`config.mk`:
```
export PLATFORM = ihp-sg13g2
export DESIGN_NAME = mul_acc_seq
export DESIGN_NICKNAME = d
export VERILOG_FILES = /design/src/rtl/mul_acc_pkg.sv /design/src/rtl/mul_acc_core.sv /design/src/rtl/mul_acc_seq.sv
export SDC_FILE = /design/constraint.sdc
export NUM_CORES = 1
export LEC_CHECK = 0
export ABC_CLOCK_PERIOD_IN_PS = 3700
export BUFFER_PORTS_ARGS = -buffer_cell sg13g2_buf_2
export CAP_MARGIN = 20
export CORE_MARGIN = 22
export CORE_UTILIZATION = 30
export CTS_CLUSTER_DIAMETER = 30
export CTS_CLUSTER_SIZE = 7
export DETAILED_ROUTE_END_ITERATION = 8
export GPL_ROUTABILITY_DRIVEN = 0
export GPL_TIMING_DRIVEN = 0
export MAX_ROUTING_LAYER = Metal4
export SLEW_MARGIN = 40
export SYNTH_ARGS = -nofsm -noshare
export SYNTH_HDL_FRONTEND = slang
export SYNTH_HIERARCHICAL = 1
export SYNTH_SLANG_ARGS = --single-unit
```
`constraint.sdc`:
```
create_clock -name clk -period 3.7 [get_ports clk]
set_input_delay 0.37 -clock clk [delete_from_list [all_inputs] [get_ports clk]]
set_output_delay 0.37 -clock clk [all_outputs]
set_load 0.005 [all_outputs]
```
`src/rtl/mul_acc_pkg.sv`:
```
// Shared types and helpers for the sequential multiply/accumulate engine.
package mul_acc_pkg;

  typedef enum logic [1:0] {
    MODE_MUL = 2'b00,
    MODE_MAC = 2'b01,
    MODE_ADD = 2'b10,
    MODE_CLR = 2'b11
  } mode_e;

  typedef enum logic [1:0] {
    ST_IDLE = 2'd0,
    ST_MUL  = 2'd1,
    ST_DONE = 2'd2
  } state_e;

  // Iteration counter width; it only has to reach WIDTH-1.
  function automatic int cnt_width(input int width);
    return (width < 2) ? 1 : $clog2(width);
  endfunction

endpackage

```
`src/rtl/mul_acc_core.sv`:
```
// Shift-add multiplier datapath: one partial product per cycle, WIDTH cycles per product.
module mul_acc_core
  import mul_acc_pkg::*;
#(
  parameter int WIDTH = 8
) (
  input  logic                 clk,
  input  logic                 rst,
  input  logic                 start_i,
  input  logic [WIDTH-1:0]     a_i,
  input  logic [WIDTH-1:0]     b_i,
  output logic                 done_o,
  output logic [2*WIDTH-1:0]   product_o
);

  localparam int PW = 2 * WIDTH;
  localparam int CW = cnt_width(WIDTH);

  logic [PW-1:0]    a_shift_q, a_shift_d;
  logic [WIDTH-1:0] b_q, b_d;
  logic [PW-1:0]    p_q, p_d;
  logic [CW-1:0]    cnt_q, cnt_d;
  logic             run_q, run_d;
  logic [PW-1:0]    p_step;
  logic             last;

  always_comb begin
    a_shift_d = a_shift_q;
    b_d       = b_q;
    p_d       = p_q;
    cnt_d     = cnt_q;
    run_d     = run_q;
    p_step    = b_q[0] ? (p_q + a_shift_q) : p_q;
    last      = run_q && (cnt_q == CW'(WIDTH - 1));

    if (start_i) begin
      a_shift_d = PW'(a_i);
      b_d       = b_i;
      p_d       = '0;
      cnt_d     = '0;
      run_d     = 1'b1;
    end else if (run_q) begin
      p_d       = p_step;
      a_shift_d = a_shift_q << 1;
      b_d       = b_q >> 1;
      cnt_d     = last ? '0 : cnt_q + CW'(1);
      run_d     = !last;
    end
  end

  // The final partial sum is exposed combinationally so the owner can
  // capture it on the same edge as the last iteration.
  assign done_o    = last;
  assign product_o = p_step;

  always_ff @(posedge clk) begin
    if (rst) begin
      a_shift_q <= '0;
      b_q       <= '0;
      p_q       <= '0;
      cnt_q     <= '0;
      run_q     <= 1'b0;
    end else begin
      a_shift_q <= a_shift_d;
      b_q       <= b_d;
      p_q       <= p_d;
      cnt_q     <= cnt_d;
      run_q     <= run_d;
    end
  end

endmodule

```
`src/rtl/mul_acc_seq.sv`:
```
// Sequential multiply/accumulate engine: command FSM, handshakes, accumulator and sticky overflow.
module mul_acc_seq
  import mul_acc_pkg::*;
#(
  parameter int WIDTH     = 8,
  parameter int ACC_WIDTH = 2 * WIDTH + 4
) (
  input  logic                 clk,
  input  logic                 rst,
  input  logic                 in_valid,
  output logic                 in_ready,
  input  logic [WIDTH-1:0]     a,
  input  logic [WIDTH-1:0]     b,
  input  logic [1:0]           mode,
  output logic                 out_valid,
  input  logic                 out_ready,
  output logic [ACC_WIDTH-1:0] result,
  output logic                 overflow,
  output logic                 busy
);

  localparam int AW1 = ACC_WIDTH + 1;

  state_e                 state_q, state_d;
  mode_e                  mode_q, mode_d;
  logic [ACC_WIDTH-1:0]   acc_q, acc_d;
  logic                   ovf_q, ovf_d;
  logic [ACC_WIDTH-1:0]   result_q, result_d;
  logic                   core_start;
  logic                   core_done;
  logic [2*WIDTH-1:0]     core_product;
  logic [AW1-1:0]         acc_sum;
  logic [WIDTH:0]         add_sum;

  mul_acc_core #(
    .WIDTH (WIDTH)
  ) u_core (
    .clk       (clk),
    .rst       (rst),
    .start_i   (core_start),
    .a_i       (a),
    .b_i       (b),
    .done_o    (core_done),
    .product_o (core_product)
  );

  always_comb begin
    state_d    = state_q;
    mode_d     = mode_q;
    acc_d      = acc_q;
    ovf_d      = ovf_q;
    result_d   = result_q;
    core_start = 1'b0;
    // One extra bit keeps the accumulator carry-out for the sticky flag.
    acc_sum    = AW1'(acc_q) + AW1'(core_product);
    add_sum    = {1'b0, a} + {1'b0, b};

    case (state_q)
      ST_IDLE: begin
        if (in_valid) begin
          mode_d = mode_e'(mode);
          case (mode_e'(mode))
            MODE_MUL, MODE_MAC: begin
              core_start = 1'b1;
              state_d    = ST_MUL;
            end
            MODE_ADD: begin
              result_d = ACC_WIDTH'(add_sum);
              state_d  = ST_DONE;
            end
            default: begin
              acc_d    = '0;
              ovf_d    = 1'b0;
              result_d = '0;
              state_d  = ST_DONE;
            end
          endcase
        end
      end
      ST_MUL: begin
        if (core_done) begin
          if (mode_q == MODE_MAC) begin
            acc_d    = acc_sum[ACC_WIDTH-1:0];
            ovf_d    = ovf_q | acc_sum[ACC_WIDTH];
            result_d = acc_sum[ACC_WIDTH-1:0];
          end else begin
            result_d = ACC_WIDTH'(core_product);
          end
          state_d = ST_DONE;
        end
      end
      ST_DONE: begin
        if (out_ready) begin
          state_d = ST_IDLE;
        end
      end
      default: state_d = ST_IDLE;
    endcase
  end

  always_ff @(posedge clk) begin
    if (rst) begin
      state_q  <= ST_IDLE;
      mode_q   <= MODE_MUL;
      acc_q    <= '0;
      ovf_q    <= 1'b0;
      result_q <= '0;
    end else begin
      state_q  <= state_d;
      mode_q   <= mode_d;
      acc_q    <= acc_d;
      ovf_q    <= ovf_d;
      result_q <= result_d;
    end
  end

  assign in_ready  = (state_q == ST_IDLE);
  assign out_valid = (state_q == ST_DONE);
  assign busy      = (state_q != ST_IDLE);
  assign result    = result_q;
  assign overflow  = ovf_q;

endmodule
```
==> qor.json, run 1 <==
{
  "status": {
    "status": "finished with violations",
    "violations": "max-fanout violations"
  },
  "timing": {
    "max_fanout_violation_count": 1,
    "timing.clock.skew_ps": 3.48,
    "finalCriticalPeriod_ps": 3380,
    "finalHoldViolations": 0,
    "grt_setup_unrepaired": "false",
    "fin_tns_setup_ps": 0,
    "finalHoldWorstSlack_ps": 268,
    "period_share": 0.912,
    "final.setup.worst_slack_ps": 325,
    "max_freq_mhz": 296,
    "report.final.slew_viol_count": 0,
    "max-slew-margin-rel": 0.845,
    "tightest_slew_ps": 388,
    "setup_violators_final": 0
  },
  "synth": {
    "yosysWarningCount": 4,
    "synth_top_area_share": 0.361,
    "synth.cell_area_um2": 12100,
    "syn-mean-instance-area_um2": 13.4,
    "synth.lib_cells_used.distinct": 35,
    "synth.largest_area_cell": "sg13g2_dfrbpq_1",
    "synth_sequential_area_ratio": 0.361,
    "syn_inst": 902,
    "synth_ff_type": "sg13g2_dfrbpq_1",
    "synth.ff_latch_count": 89,
    "cells_taking_the_most_area_after_synthesis": "sg13g2_dfrbpq_1 (36%), sg13g2_xnor2_1 (8.8%), sg13g2_nor2_1 (7.3%), sg13g2_a21oi_1 (7.2%), sg13g2_nand2_1 (5.6%)"
  },
  "clocking": {
    "clock_sinks": 89,
    "h-tree-depth": 4,
    "post_cts_resize_count": 0,
    "maximum_clock_insertion_buffer_count": 2,
    "tritoncts": "done",
    "cts_inserted_buffers": 17,
    "clk_pin_slew_worst_paths_ps": 30,
    "cts_hold_buffers": 0,
    "clock_latency_of_the_later_clocked_register_in_the_worst_skew_pair_ps": 300,
    "clockRootBuffer": "sg13g2_buf_8"
  },
  "worst_setup_path": {
    "worst_r2r_endpoint": "acc_q[15]$_SDFFE_PP0P_",
    "setup.worst_path.start_class": "flip-flop",
    "critical_path.n_buffers_inverters": 1,
    "worst_setup_path_endpoint": "acc_q[15]$_SDFFE_PP0P_",
    "timing.critical_path.arrival_ps": 3560,
    "r2r-start": "u_core/a_shift_q[0]$_SDFFE_PP0P_",
    "cpPeakStageDelay_ps": 250,
    "critPathRequiredTime_ps": 3880,
    "timing.critical_path.slowest_stage_cell": "sg13g2_o21ai_1",
    "setup.worst_path.class": "reg -> reg",
    "cpLargestDelayFamily": "compound AO/OA/AOI/OAI gates",
    "crit_path_end_kind": "flip-flop",
    "worstRegToRegCells": 20,
    "critical_path.max_fanout": 6,
    "crit_path_start": "u_core/a_shift_q[0]$_SDFFE_PP0P_",
    "crit_path_cell_trace": "and2_2 -> a221oi_1 -> o21ai_1 -> nand3_1 -> o21ai_1 -> a21oi_1 -> a21o_1 -> xor2_1 -> nand2b_1 -> xnor2_1 -> nand2_1 -> a21oi_1 -> nand2_1 -> or4_1 -> a22oi_1 -> a221oi_1 -> buf_4 -> a21o_1 -> or4_1 -> nand4_1",
    "path_depth": 20,
    "regToRegSetupSlack_ps": 320
  },
  "detailed_routing": {
    "detail_route.wirelength_mm": 26.4,
    "vias": 6517,
    "drc": 0,
    "drt_first_iter_violations": 378,
    "avgRoutedWirePerCell_um": 24.0,
    "firstDrtPassIters": 4,
    "ant_nets": 0,
    "routed_via_density": 5.93
  },
  "die": {
    "die_width_um": 245,
    "placeable_core_region_um2": 39300,
    "well_tap_count": 0,
    "fp.dieH_um": 245,
    "die_area_um2": 59800,
    "initial_utilization": 0.307,
    "std_cell_rows": 52,
    "pin_count": 46
  },
  "power": {
    "vdd_ir_drop_max_mv": 3.23,
    "powerDensity_nw_per_um2": 176,
    "p_leak_nw": 1620,
    "design_power_total_mw": 2.50
  },
  "place": {
    "placed_cell_area_um2": 13400,
    "dp_wirelength_mm": 20.8,
    "dpl_worst_slack_ps": 301,
    "place.port_buffers": 45,
    "place_inst": 1070
  },
  "min_path": {
    "hold_class": "in -> reg"
  },
  "flow_run": {
    "cap_violations": 0
  },
  "layout": {
    "diodes": 0,
    "design_area_um2": 14200,
    "share_of_layout_cells_above_drive_strength_1": 0.0792,
    "instances_no_fill": 1099,
    "count_of_nets_after_finishing": 1116,
    "area_delta_synth_final_pct": 17.6,
    "layout.core_utilization": 0.361
  },
  "grt": {
    "gr-usage-all-layers": 0.0835,
    "grt_overflow_total": 0,
    "first_pass_grt_wire_length_mm": 41.3,
    "antenna_found_initial": 0,
    "grt_start_max_net_pins": 17,
    "first_global_vias": 6378
  }
}
-- worst min-delay path by stage --
stage / endpoint / depth (start not counted) / slack, ps / from
finish: mode_q[0]$_SDFFE_PP0P_ / 3 / 270 / in_valid
global route: mode_q[0]$_SDFFE_PP0P_ / 3 / 240 / in_valid
CTS: mode_q[0]$_SDFFE_PP0P_ / 3 / 240 / in_valid
detailed placement: result[17]$_SDFFE_PP0P_ / 2 / 280 / result[17]$_SDFFE_PP0P_
global placement: result[12]$_SDFFE_PP0P_ / 2 / 270 / result[12]$_SDFFE_PP0P_
floorplan: result[19]$_SDFFE_PP0P_ / 2 / 270 / result[19]$_SDFFE_PP0P_
-- logic make-up after synthesis --
group | count (synthesis) | synth area share
AND/OR/NAND/NOR | 407 | 0.288
AO/OA/AOI/OAI | 213 | 0.173
buffers and inverters | 97 | 0.0634
XOR/XNOR | 93 | 0.112
flip-flops | 89 | 0.361
other | 2 | 0.00120
multiplexers | 1 | 0.00150
-- where the power goes --
part	switching [mW]	internal [mW]
clock network	0.316	0.653
logic	0.124	0.0690
registers	0.0111	1.33
-- layout by cell type (no fill, tap or decap), drive strengths merged --
| cell | n |
|---|---|
| buf | 167 |
| nor2 | 121 |
| a21oi | 99 |
| nand2 | 93 |
| dfrbpq | 89 |
| tiehi | 89 |
| xnor2 | 73 |
| o21ai | 70 |
| nand2b | 44 |
| inv | 40 |
| nand3 | 34 |
| a22oi | 23 |
| nor3 | 23 |
| and2 | 23 |
| xor2 | 20 |
| nand4 | 15 |
| nor4 | 13 |
| a221oi | 11 |
| or2 | 10 |
| a21o | 10 |
| nor2b | 7 |
| or3 | 7 |
| nand3b | 5 |
| or4 | 5 |
| and3 | 4 |
| and4 | 3 |
| mux2 | 1 |
-- worst min-delay path, stage by stage --
cell,delay [ps]
sg13g2_buf_2,70
sg13g2_nand3_1,40
sg13g2_a21oi_1,50
-- metal layers --
| metal | GRT usage | up-vias | routed length [um] | share of wire |
|---|---|---|---|---|
| Metal1 | - | 3420 | - | - |
| Metal2 | 0.147 | 2942 | 13500 | 0.51 |
| Metal3 | 0.0988 | 155 | 12000 | 0.45 |
| Metal4 | 0.000590 | 0 | 879 | 0.033 |
| Metal5 | - | - | 0 | 0 |
-- synthesized netlist by cell type, drive strengths merged, types with 13 or more instances --
master and count:
a21oi 99, a22oi 23, and2 23, buf 64, dfrbpq 89, inv 33, nand2 93, nand2b 44
nand3 34, nand4 15, nor2 121, nor3 23, nor4 13, o21ai 70, xnor2 73, xor2 20
-- area by class of cell --
cell class	count	area, um2
multi-input cells	714	6940
repair buffers	86	708
plain buffers	64	586
tie cells	89	646
inverters	33	180
fillers	2581	25100
clock buffers	17	749
clock inverters	7	38.1
flip-flops and latches	89	4360
-- sequential cells by signal (all words and copies together), names as in the netlist --
signal	flops
u_core/b_q	8
mode_q	2
u_core/cnt_q	3
overflow	1
result	20
u_core/run_q	1
acc_q	20
u_core/p_q	16
state_q	2
u_core/a_shift_q	16
-- repair_timing --
action	in CTS	in global routing
endpoints found under the setup margin	0	4
endpoints found under the hold margin	0	0
setup buffers	0	5
Power figures use the tool's default switching activity.
==> inputs of run 2 (changes only) <==
--- a/config.mk
+++ b/config.mk
@@ -16,6 +16,7 @@
 export GPL_ROUTABILITY_DRIVEN = 0
 export GPL_TIMING_DRIVEN = 0
 export MAX_ROUTING_LAYER = Metal4
+export PLACE_DENSITY_LB_ADDON = 0.08
 export SLEW_MARGIN = 40
 export SYNTH_ARGS = -nofsm -noshare
 export SYNTH_HDL_FRONTEND = slang
==> run 2 against run 1 <==
Against the previous run: the flow still finishes with violations (max-fanout violations); sequential cell count unchanged; sequential power about the same; sequential share of layout area down 0.10 points; die area stayed put; highest routed layer unchanged; via count is 2.1% lower.
==> qor.json, run 2 (synthesis results as in run 1) <==
{
  "status": {
    "status": "finished with violations",
    "violations": "max-fanout violations"
  },
  "power": {
    "vdd_ir_drop_max_mv": 6.05,
    "powerDensity_nw_per_um2": 177,
    "p_leak_nw": 1610
  },
  "layout": {
    "share_of_layout_cells_above_drive_strength_1": 0.0807,
    "final_common_cell": "sg13g2_nor2_1",
    "diodes": 0,
    "num-fill-cells": 2657,
    "count_of_nets_after_finishing": 1120,
    "area_delta_synth_final_pct": 18.0,
    "layout_common_cells": "sg13g2_nor2_1 (121), sg13g2_a21oi_1 (96), sg13g2_nand2_1 (93)",
    "instances_no_fill": 1103
  },
  "worst_setup_path": {
    "setup.worst_path.class": "reg -> reg",
    "critical_path.n_buffers_inverters": 2,
    "cpPeakStageDelay_ps": 230,
    "crit_path_cell_trace": "and2_2 -> a221oi_1 -> o21ai_1 -> nand3_1 -> o21ai_1 -> a21oi_1 -> a21o_1 -> xor2_1 -> nand2b_1 -> xnor2_1 -> nand2_1 -> o21ai_1 -> a221oi_1 -> buf_4 -> or4_1 -> a22oi_1 -> a221oi_1 -> buf_4 -> a21o_1 -> or4_1 -> nand4_1",
    "cpLargestDelayFamily": "compound AO/OA/AOI/OAI gates",
    "critical_path.max_fanout": 6,
    "crit_path_end_kind": "flip-flop",
    "setup.worst_path.start_class": "flip-flop",
    "timing.critical_path.slowest_stage_cell": "sg13g2_dfrbpq_1",
    "critPathRequiredTime_ps": 3880,
    "timing.critical_path.arrival_ps": 3480
  },
  "timing": {
    "tightest_slew_ps": 362,
    "setup_violators_final": 0,
    "fin_tns_setup_ps": 0,
    "max-slew-margin-rel": 0.856,
    "max_freq_mhz": 303,
    "grt_setup_unrepaired": "false",
    "finalHoldWorstSlack_ps": 275,
    "period_share": 0.892,
    "max_fanout_violation_count": 1,
    "finalHoldViolations": 0,
    "timing.clock.skew_ps": 6.59,
    "report.final.slew_viol_count": 0,
    "finalCriticalPeriod_ps": 3300,
    "final.setup.worst_slack_ps": 399
  },
  "flow_run": {
    "cap_violations": 0
  },
  "clocking": {
    "clock_sinks": 89,
    "tritoncts": "done",
    "clockRootBuffer": "sg13g2_buf_8",
    "clk_pin_slew_worst_paths_ps": 30,
    "clock_latency_of_the_later_clocked_register_in_the_worst_skew_pair_ps": 300,
    "cts_inserted_buffers": 17,
    "maximum_clock_insertion_buffer_count": 2,
    "h-tree-depth": 4
  },
  "place": {
    "place.port_buffers": 45,
    "dp_wirelength_mm": 23.3,
    "place_inst": 1070,
    "dpl_worst_slack_ps": 258
  },
  "grt": {
    "first_pass_grt_wire_length_mm": 44.8,
    "grt_start_max_net_pins": 17,
    "gr-usage-all-layers": 0.0925,
    "antenna_found_initial": 0,
    "grt_overflow_total": 0,
    "first_global_vias": 6618
  },
  "die": {
    "pin_count": 46,
    "well_tap_count": 0,
    "fp.dieH_um": 245,
    "std_cell_rows": 52,
    "die_area_um2": 59800,
    "placeable_core_region_um2": 39300,
    "die_width_um": 245,
    "initial_utilization": 0.307
  },
  "detailed_routing": {
    "detail_route.wirelength.metal2_mm": 14.9,
    "detail_route.wirelength_mm": 29.1,
    "ant_nets": 0,
    "firstDrtPassIters": 4,
    "routed_via_density": 5.78,
    "dr_wl_metal3_mm": 13.4,
    "avgRoutedWirePerCell_um": 26.4,
    "vias": 6378,
    "drt_first_iter_violations": 251,
    "dr_wl_metal4_um": 743,
    "drc": 0
  },
  "min_path": {
    "hold_class": "in -> reg"
  }
}
==> run 2: cell count changes in the layout (fill, tap and decap cells not counted) <==
| cell | previous run | this run |
|---|---|---|
| sg13g2_buf_1 | 89 | 92 |
| sg13g2_nor4_2 | 1 | 2 |
| sg13g2_nor4_1 | 12 | 11 |
| sg13g2_buf_4 | 12 | 13 |
==> run 2: metrics by stage <==
stage	cell area (um2)	total power, mW	util
5_1_grt	14300	2.62	0.362
3_5_place_dp	13400	1.56	0.340
3_3_place_gp	13100	1.54	0.333
6_report	14300	2.52	0.362
2_1_floorplan	12700	1.47	-
4_1_cts	14200	2.55	0.360
==> run 2: repair_timing <==
action / CTS / global route
gates resized for setup: 0 / 1
setup buffers: 0 / 9
setup endpoints to repair: 0 / 15
hold buffers: 0 / 0
==> run 2: worst paths after layout <==
path | startpoint | endpoint | slack (ps) | cells after the start
max | u_core/a_shift_q[0]$_SDFFE_PP0P_ | acc_q[15]$_SDFFE_PP0P_ | 400 | 21
min | in_valid | mode_q[0]$_SDFFE_PP0P_ | 280 | 3
max reg2reg | u_core/a_shift_q[0]$_SDFFE_PP0P_ | acc_q[15]$_SDFFE_PP0P_ | 400 | 21
min reg2reg | result[17]$_SDFFE_PP0P_ | result[17]$_SDFFE_PP0P_ | 280 | 2
==> run 2: worst reg2reg max path, stage delays in order, from the launching register on <==
cell	delay, ps
sg13g2_dfrbpq_1	230
sg13g2_and2_2	150
sg13g2_a221oi_1	120
sg13g2_o21ai_1	220
sg13g2_nand3_1	170
sg13g2_o21ai_1	170
sg13g2_a21oi_1	130
sg13g2_a21o_1	150
sg13g2_xor2_1	110
sg13g2_nand2b_1	110
sg13g2_xnor2_1	190
sg13g2_nand2_1	140
sg13g2_o21ai_1	80
sg13g2_a221oi_1	90
sg13g2_buf_4	130
sg13g2_or4_1	220
sg13g2_a22oi_1	170
sg13g2_a221oi_1	140
sg13g2_buf_4	120
sg13g2_a21o_1	140
sg13g2_or4_1	170
sg13g2_nand4_1	50
==> run 2: per-layer routing <==
layer	part of all wire	GRT usage	vias to the layer above
Metal2	0.51	0.161	2845
Metal4	0.026	0.000738	0
Metal1	-	-	3440
Metal3	0.46	0.111	93
Metal5	0	-	-
==> run 2: final cells by class <==
class	count	area [um2]	area share
clock inverters	7	38.1	0.00267
inverters	33	180	0.0126
repair buffers	90	744	0.0522
multi-input cells	714	6950	0.488
clock buffers	17	749	0.0526
tie cells	89	646	0.0453
plain buffers	64	586	0.0411
flip-flops and latches	89	4360	0.306
==> run 2: power by group <==
group          internal, mW  total [mW]  switching [mW]
Clock                 0.653       0.979           0.324
Sequential             1.33        1.34          0.0114
Combinational        0.0699       0.201           0.131
==> inputs of run 3 (changes only) <==
--- a/config.mk
+++ b/config.mk
@@ -15,7 +15,6 @@
 export DETAILED_ROUTE_END_ITERATION = 8
 export GPL_ROUTABILITY_DRIVEN = 0
 export GPL_TIMING_DRIVEN = 0
-export MAX_ROUTING_LAYER = Metal4
 export PLACE_DENSITY_LB_ADDON = 0.08
 export SLEW_MARGIN = 40
 export SYNTH_ARGS = -nofsm -noshare
==> run 3 against run 2 <==
Against the previous run: the flow still finishes with violations (max-fanout violations); non-clock buffer count unchanged; combinational power about the same; register-to-register slack hardly changed; wire length rose by 0.30%; clock power is essentially flat; cell count is the same; largest power group unchanged; die area stayed put; clock-buffer cell count unchanged; sequential power barely moved; power grew 0.17%; sequential cell count unchanged; sequential share of layout area did not move.
==> qor.json, run 3 (synthesis results as in run 1) <==
{
  "status": {
    "status": "finished with violations",
    "violations": "max-fanout violations"
  },
  "detailed_routing": {
    "drt_first_iter_violations": 274,
    "routed_via_density": 5.79,
    "avgRoutedWirePerCell_um": 26.5,
    "detail_route.wirelength_mm": 29.2,
    "detail_route.wirelength.metal2_mm": 15.2,
    "dr_wl_metal4_um": 618,
    "vias": 6387,
    "ant_nets": 0,
    "dr_wl_metal3_mm": 13.4,
    "firstDrtPassIters": 4,
    "drc": 0
  },
  "clocking": {
    "h-tree-depth": 4,
    "clock_sinks": 89,
    "clockRootBuffer": "sg13g2_buf_8",
    "cts_inserted_buffers": 17,
    "tritoncts": "done",
    "clock_latency_of_the_later_clocked_register_in_the_worst_skew_pair_ps": 300,
    "maximum_clock_insertion_buffer_count": 2,
    "clk_pin_slew_worst_paths_ps": 30
  },
  "power": {
    "netSwitchingFraction": 0.186,
    "power.share.combinational": 0.080,
    "design_power_total_mw": 2.52,
    "p_leak_nw": 1610,
    "seq_power_share": 0.531,
    "vdd_ir_drop_max_mv": 6.08,
    "clockPowerShare": 0.389,
    "powerDensity_nw_per_um2": 177,
    "p_sw_uw": 471,
    "power_report.internal_total_mw": 2.05
  },
  "die": {
    "pin_count": 46,
    "fp.dieH_um": 245,
    "well_tap_count": 0,
    "std_cell_rows": 52,
    "initial_utilization": 0.307,
    "placeable_core_region_um2": 39300,
    "die_width_um": 245,
    "die_area_um2": 59800
  },
  "timing": {
    "tightest_slew_ps": 369,
    "fin_tns_setup_ps": 0,
    "grt_setup_unrepaired": "false",
    "final.setup.worst_slack_ps": 398,
    "period_share": 0.892,
    "finalHoldViolations": 0,
    "finalCriticalPeriod_ps": 3300,
    "max-slew-margin-rel": 0.853,
    "setup_violators_final": 0,
    "timing.clock.skew_ps": 5.72,
    "max_freq_mhz": 303,
    "report.final.slew_viol_count": 0,
    "max_fanout_violation_count": 1
  },
  "grt": {
    "grt_overflow_total": 0,
    "first_global_vias": 6559,
    "gr-usage-all-layers": 0.0667,
    "antenna_found_initial": 0,
    "grt_start_max_net_pins": 17,
    "first_pass_grt_wire_length_mm": 44.7
  },
  "worst_setup_path": {
    "critical_path.max_fanout": 6,
    "worst_r2r_endpoint": "acc_q[15]$_SDFFE_PP0P_",
    "r2r-start": "u_core/a_shift_q[0]$_SDFFE_PP0P_",
    "setup.worst_path.class": "reg -> reg",
    "worstRegToRegCells": 21,
    "timing.critical_path.slowest_stage_cell": "sg13g2_dfrbpq_1",
    "regToRegSetupSlack_ps": 400,
    "critPathRequiredTime_ps": 3880,
    "timing.critical_path.arrival_ps": 3480,
    "cpPeakStageDelay_ps": 230,
    "crit_path_end_kind": "flip-flop",
    "crit_path_start": "u_core/a_shift_q[0]$_SDFFE_PP0P_",
    "crit_path_cell_trace": "and2_2 -> a221oi_1 -> o21ai_1 -> nand3_1 -> o21ai_1 -> a21oi_1 -> a21o_1 -> xor2_1 -> nand2b_1 -> xnor2_1 -> nand2_1 -> o21ai_1 -> a221oi_1 -> buf_4 -> or4_1 -> a22oi_1 -> a221oi_1 -> buf_4 -> a21o_1 -> or4_1 -> nand4_1",
    "setup.worst_path.start_class": "flip-flop"
  },
  "layout": {
    "layout_common_cells": "sg13g2_nor2_1 (121), sg13g2_a21oi_1 (96), sg13g2_nand2_1 (93)",
    "count_of_nets_after_finishing": 1120,
    "layout.core_utilization": 0.362,
    "num-fill-cells": 2657,
    "diodes": 0,
    "area_delta_synth_final_pct": 18.0,
    "final_common_cell": "sg13g2_nor2_1",
    "share_of_layout_cells_above_drive_strength_1": 0.0807
  },
  "min_path": {
    "hold_class": "in -> reg",
    "holdPathEnd": "mode_q[0]$_SDFFE_PP0P_",
    "hold_path.startpoint": "in_valid",
    "holdPathStages": 3
  },
  "place": {
    "place.port_buffers": 45,
    "dpl_worst_slack_ps": 258,
    "dp_wirelength_mm": 23.3
  },
  "flow_run": {
    "cap_violations": 0
  }
}
-- run 3: repair_timing --
item | in CTS | in global routing
setup buffers | 0 | 9
gates resized for setup | 0 | 1
hold buffers | 0 | 0
setup endpoints to repair | 0 | 15
-- run 3: area by class of cell --
type / count / area, um2 / area share
clock inverters: 7 / 38.1 / 0.00267
clock buffers: 17 / 749 / 0.0526
flip-flops and latches: 89 / 4360 / 0.306
tie cells: 89 / 646 / 0.0453
multi-input cells: 714 / 6950 / 0.488
inverters: 33 / 180 / 0.0126
repair buffers: 90 / 744 / 0.0522
plain buffers: 64 / 586 / 0.0411
-- run 3: critical path: cells and delay by family, from the launching register on --
family | cells | cell delay, ps
xor gates and xnor gates | 2 | 300
AOI/OAI and AO/OA | 10 | 1410
and+or+nand+nor | 7 | 1010
DFF | 1 | 230
buffers and inverters | 2 | 250
-- run 3: how the worst max path moves through the flow --
stage | end | depth (start not counted)
floorplan | acc_q[15]$_SDFFE_PP0P_ | 21
global placement | result[18]$_SDFFE_PP0P_ | 20
finish | acc_q[15]$_SDFFE_PP0P_ | 21
global route | acc_q[15]$_SDFFE_PP0P_ | 21
detailed placement | acc_q[19]$_SDFFE_PP0P_ | 20
CTS | acc_q[19]$_SDFFE_PP0P_ | 20
-- run 3: per-layer routing --
metal / share of wire / global-route usage / vias up
Metal1: - / - / 3438
Metal4: 0.021 / 0.000738 / 0
Metal3: 0.46 / 0.110 / 79
Metal2: 0.52 / 0.161 / 2870
Metal5: 0 / 0 / -
-- run 3: metrics by stage --
stage	instance area (um2)	std cells	hold slack (ps)
finish	14300	1103	272
global route	14300	1103	255
CTS	14200	1094	226
detailed placement	13400	1070	276
global placement	13100	1034	273
floorplan	12700	989	270
-- run 3: power groups by stage --
stage,clock network [mW],registers [mW],logic [mW]
3_3_place_gp,0,1.35,0.189
2_1_floorplan,0,1.35,0.115
3_5_place_dp,0,1.35,0.202
4_1_cts,1.01,1.34,0.203
5_1_grt,1.05,1.34,0.228
6_report,0.982,1.34,0.201
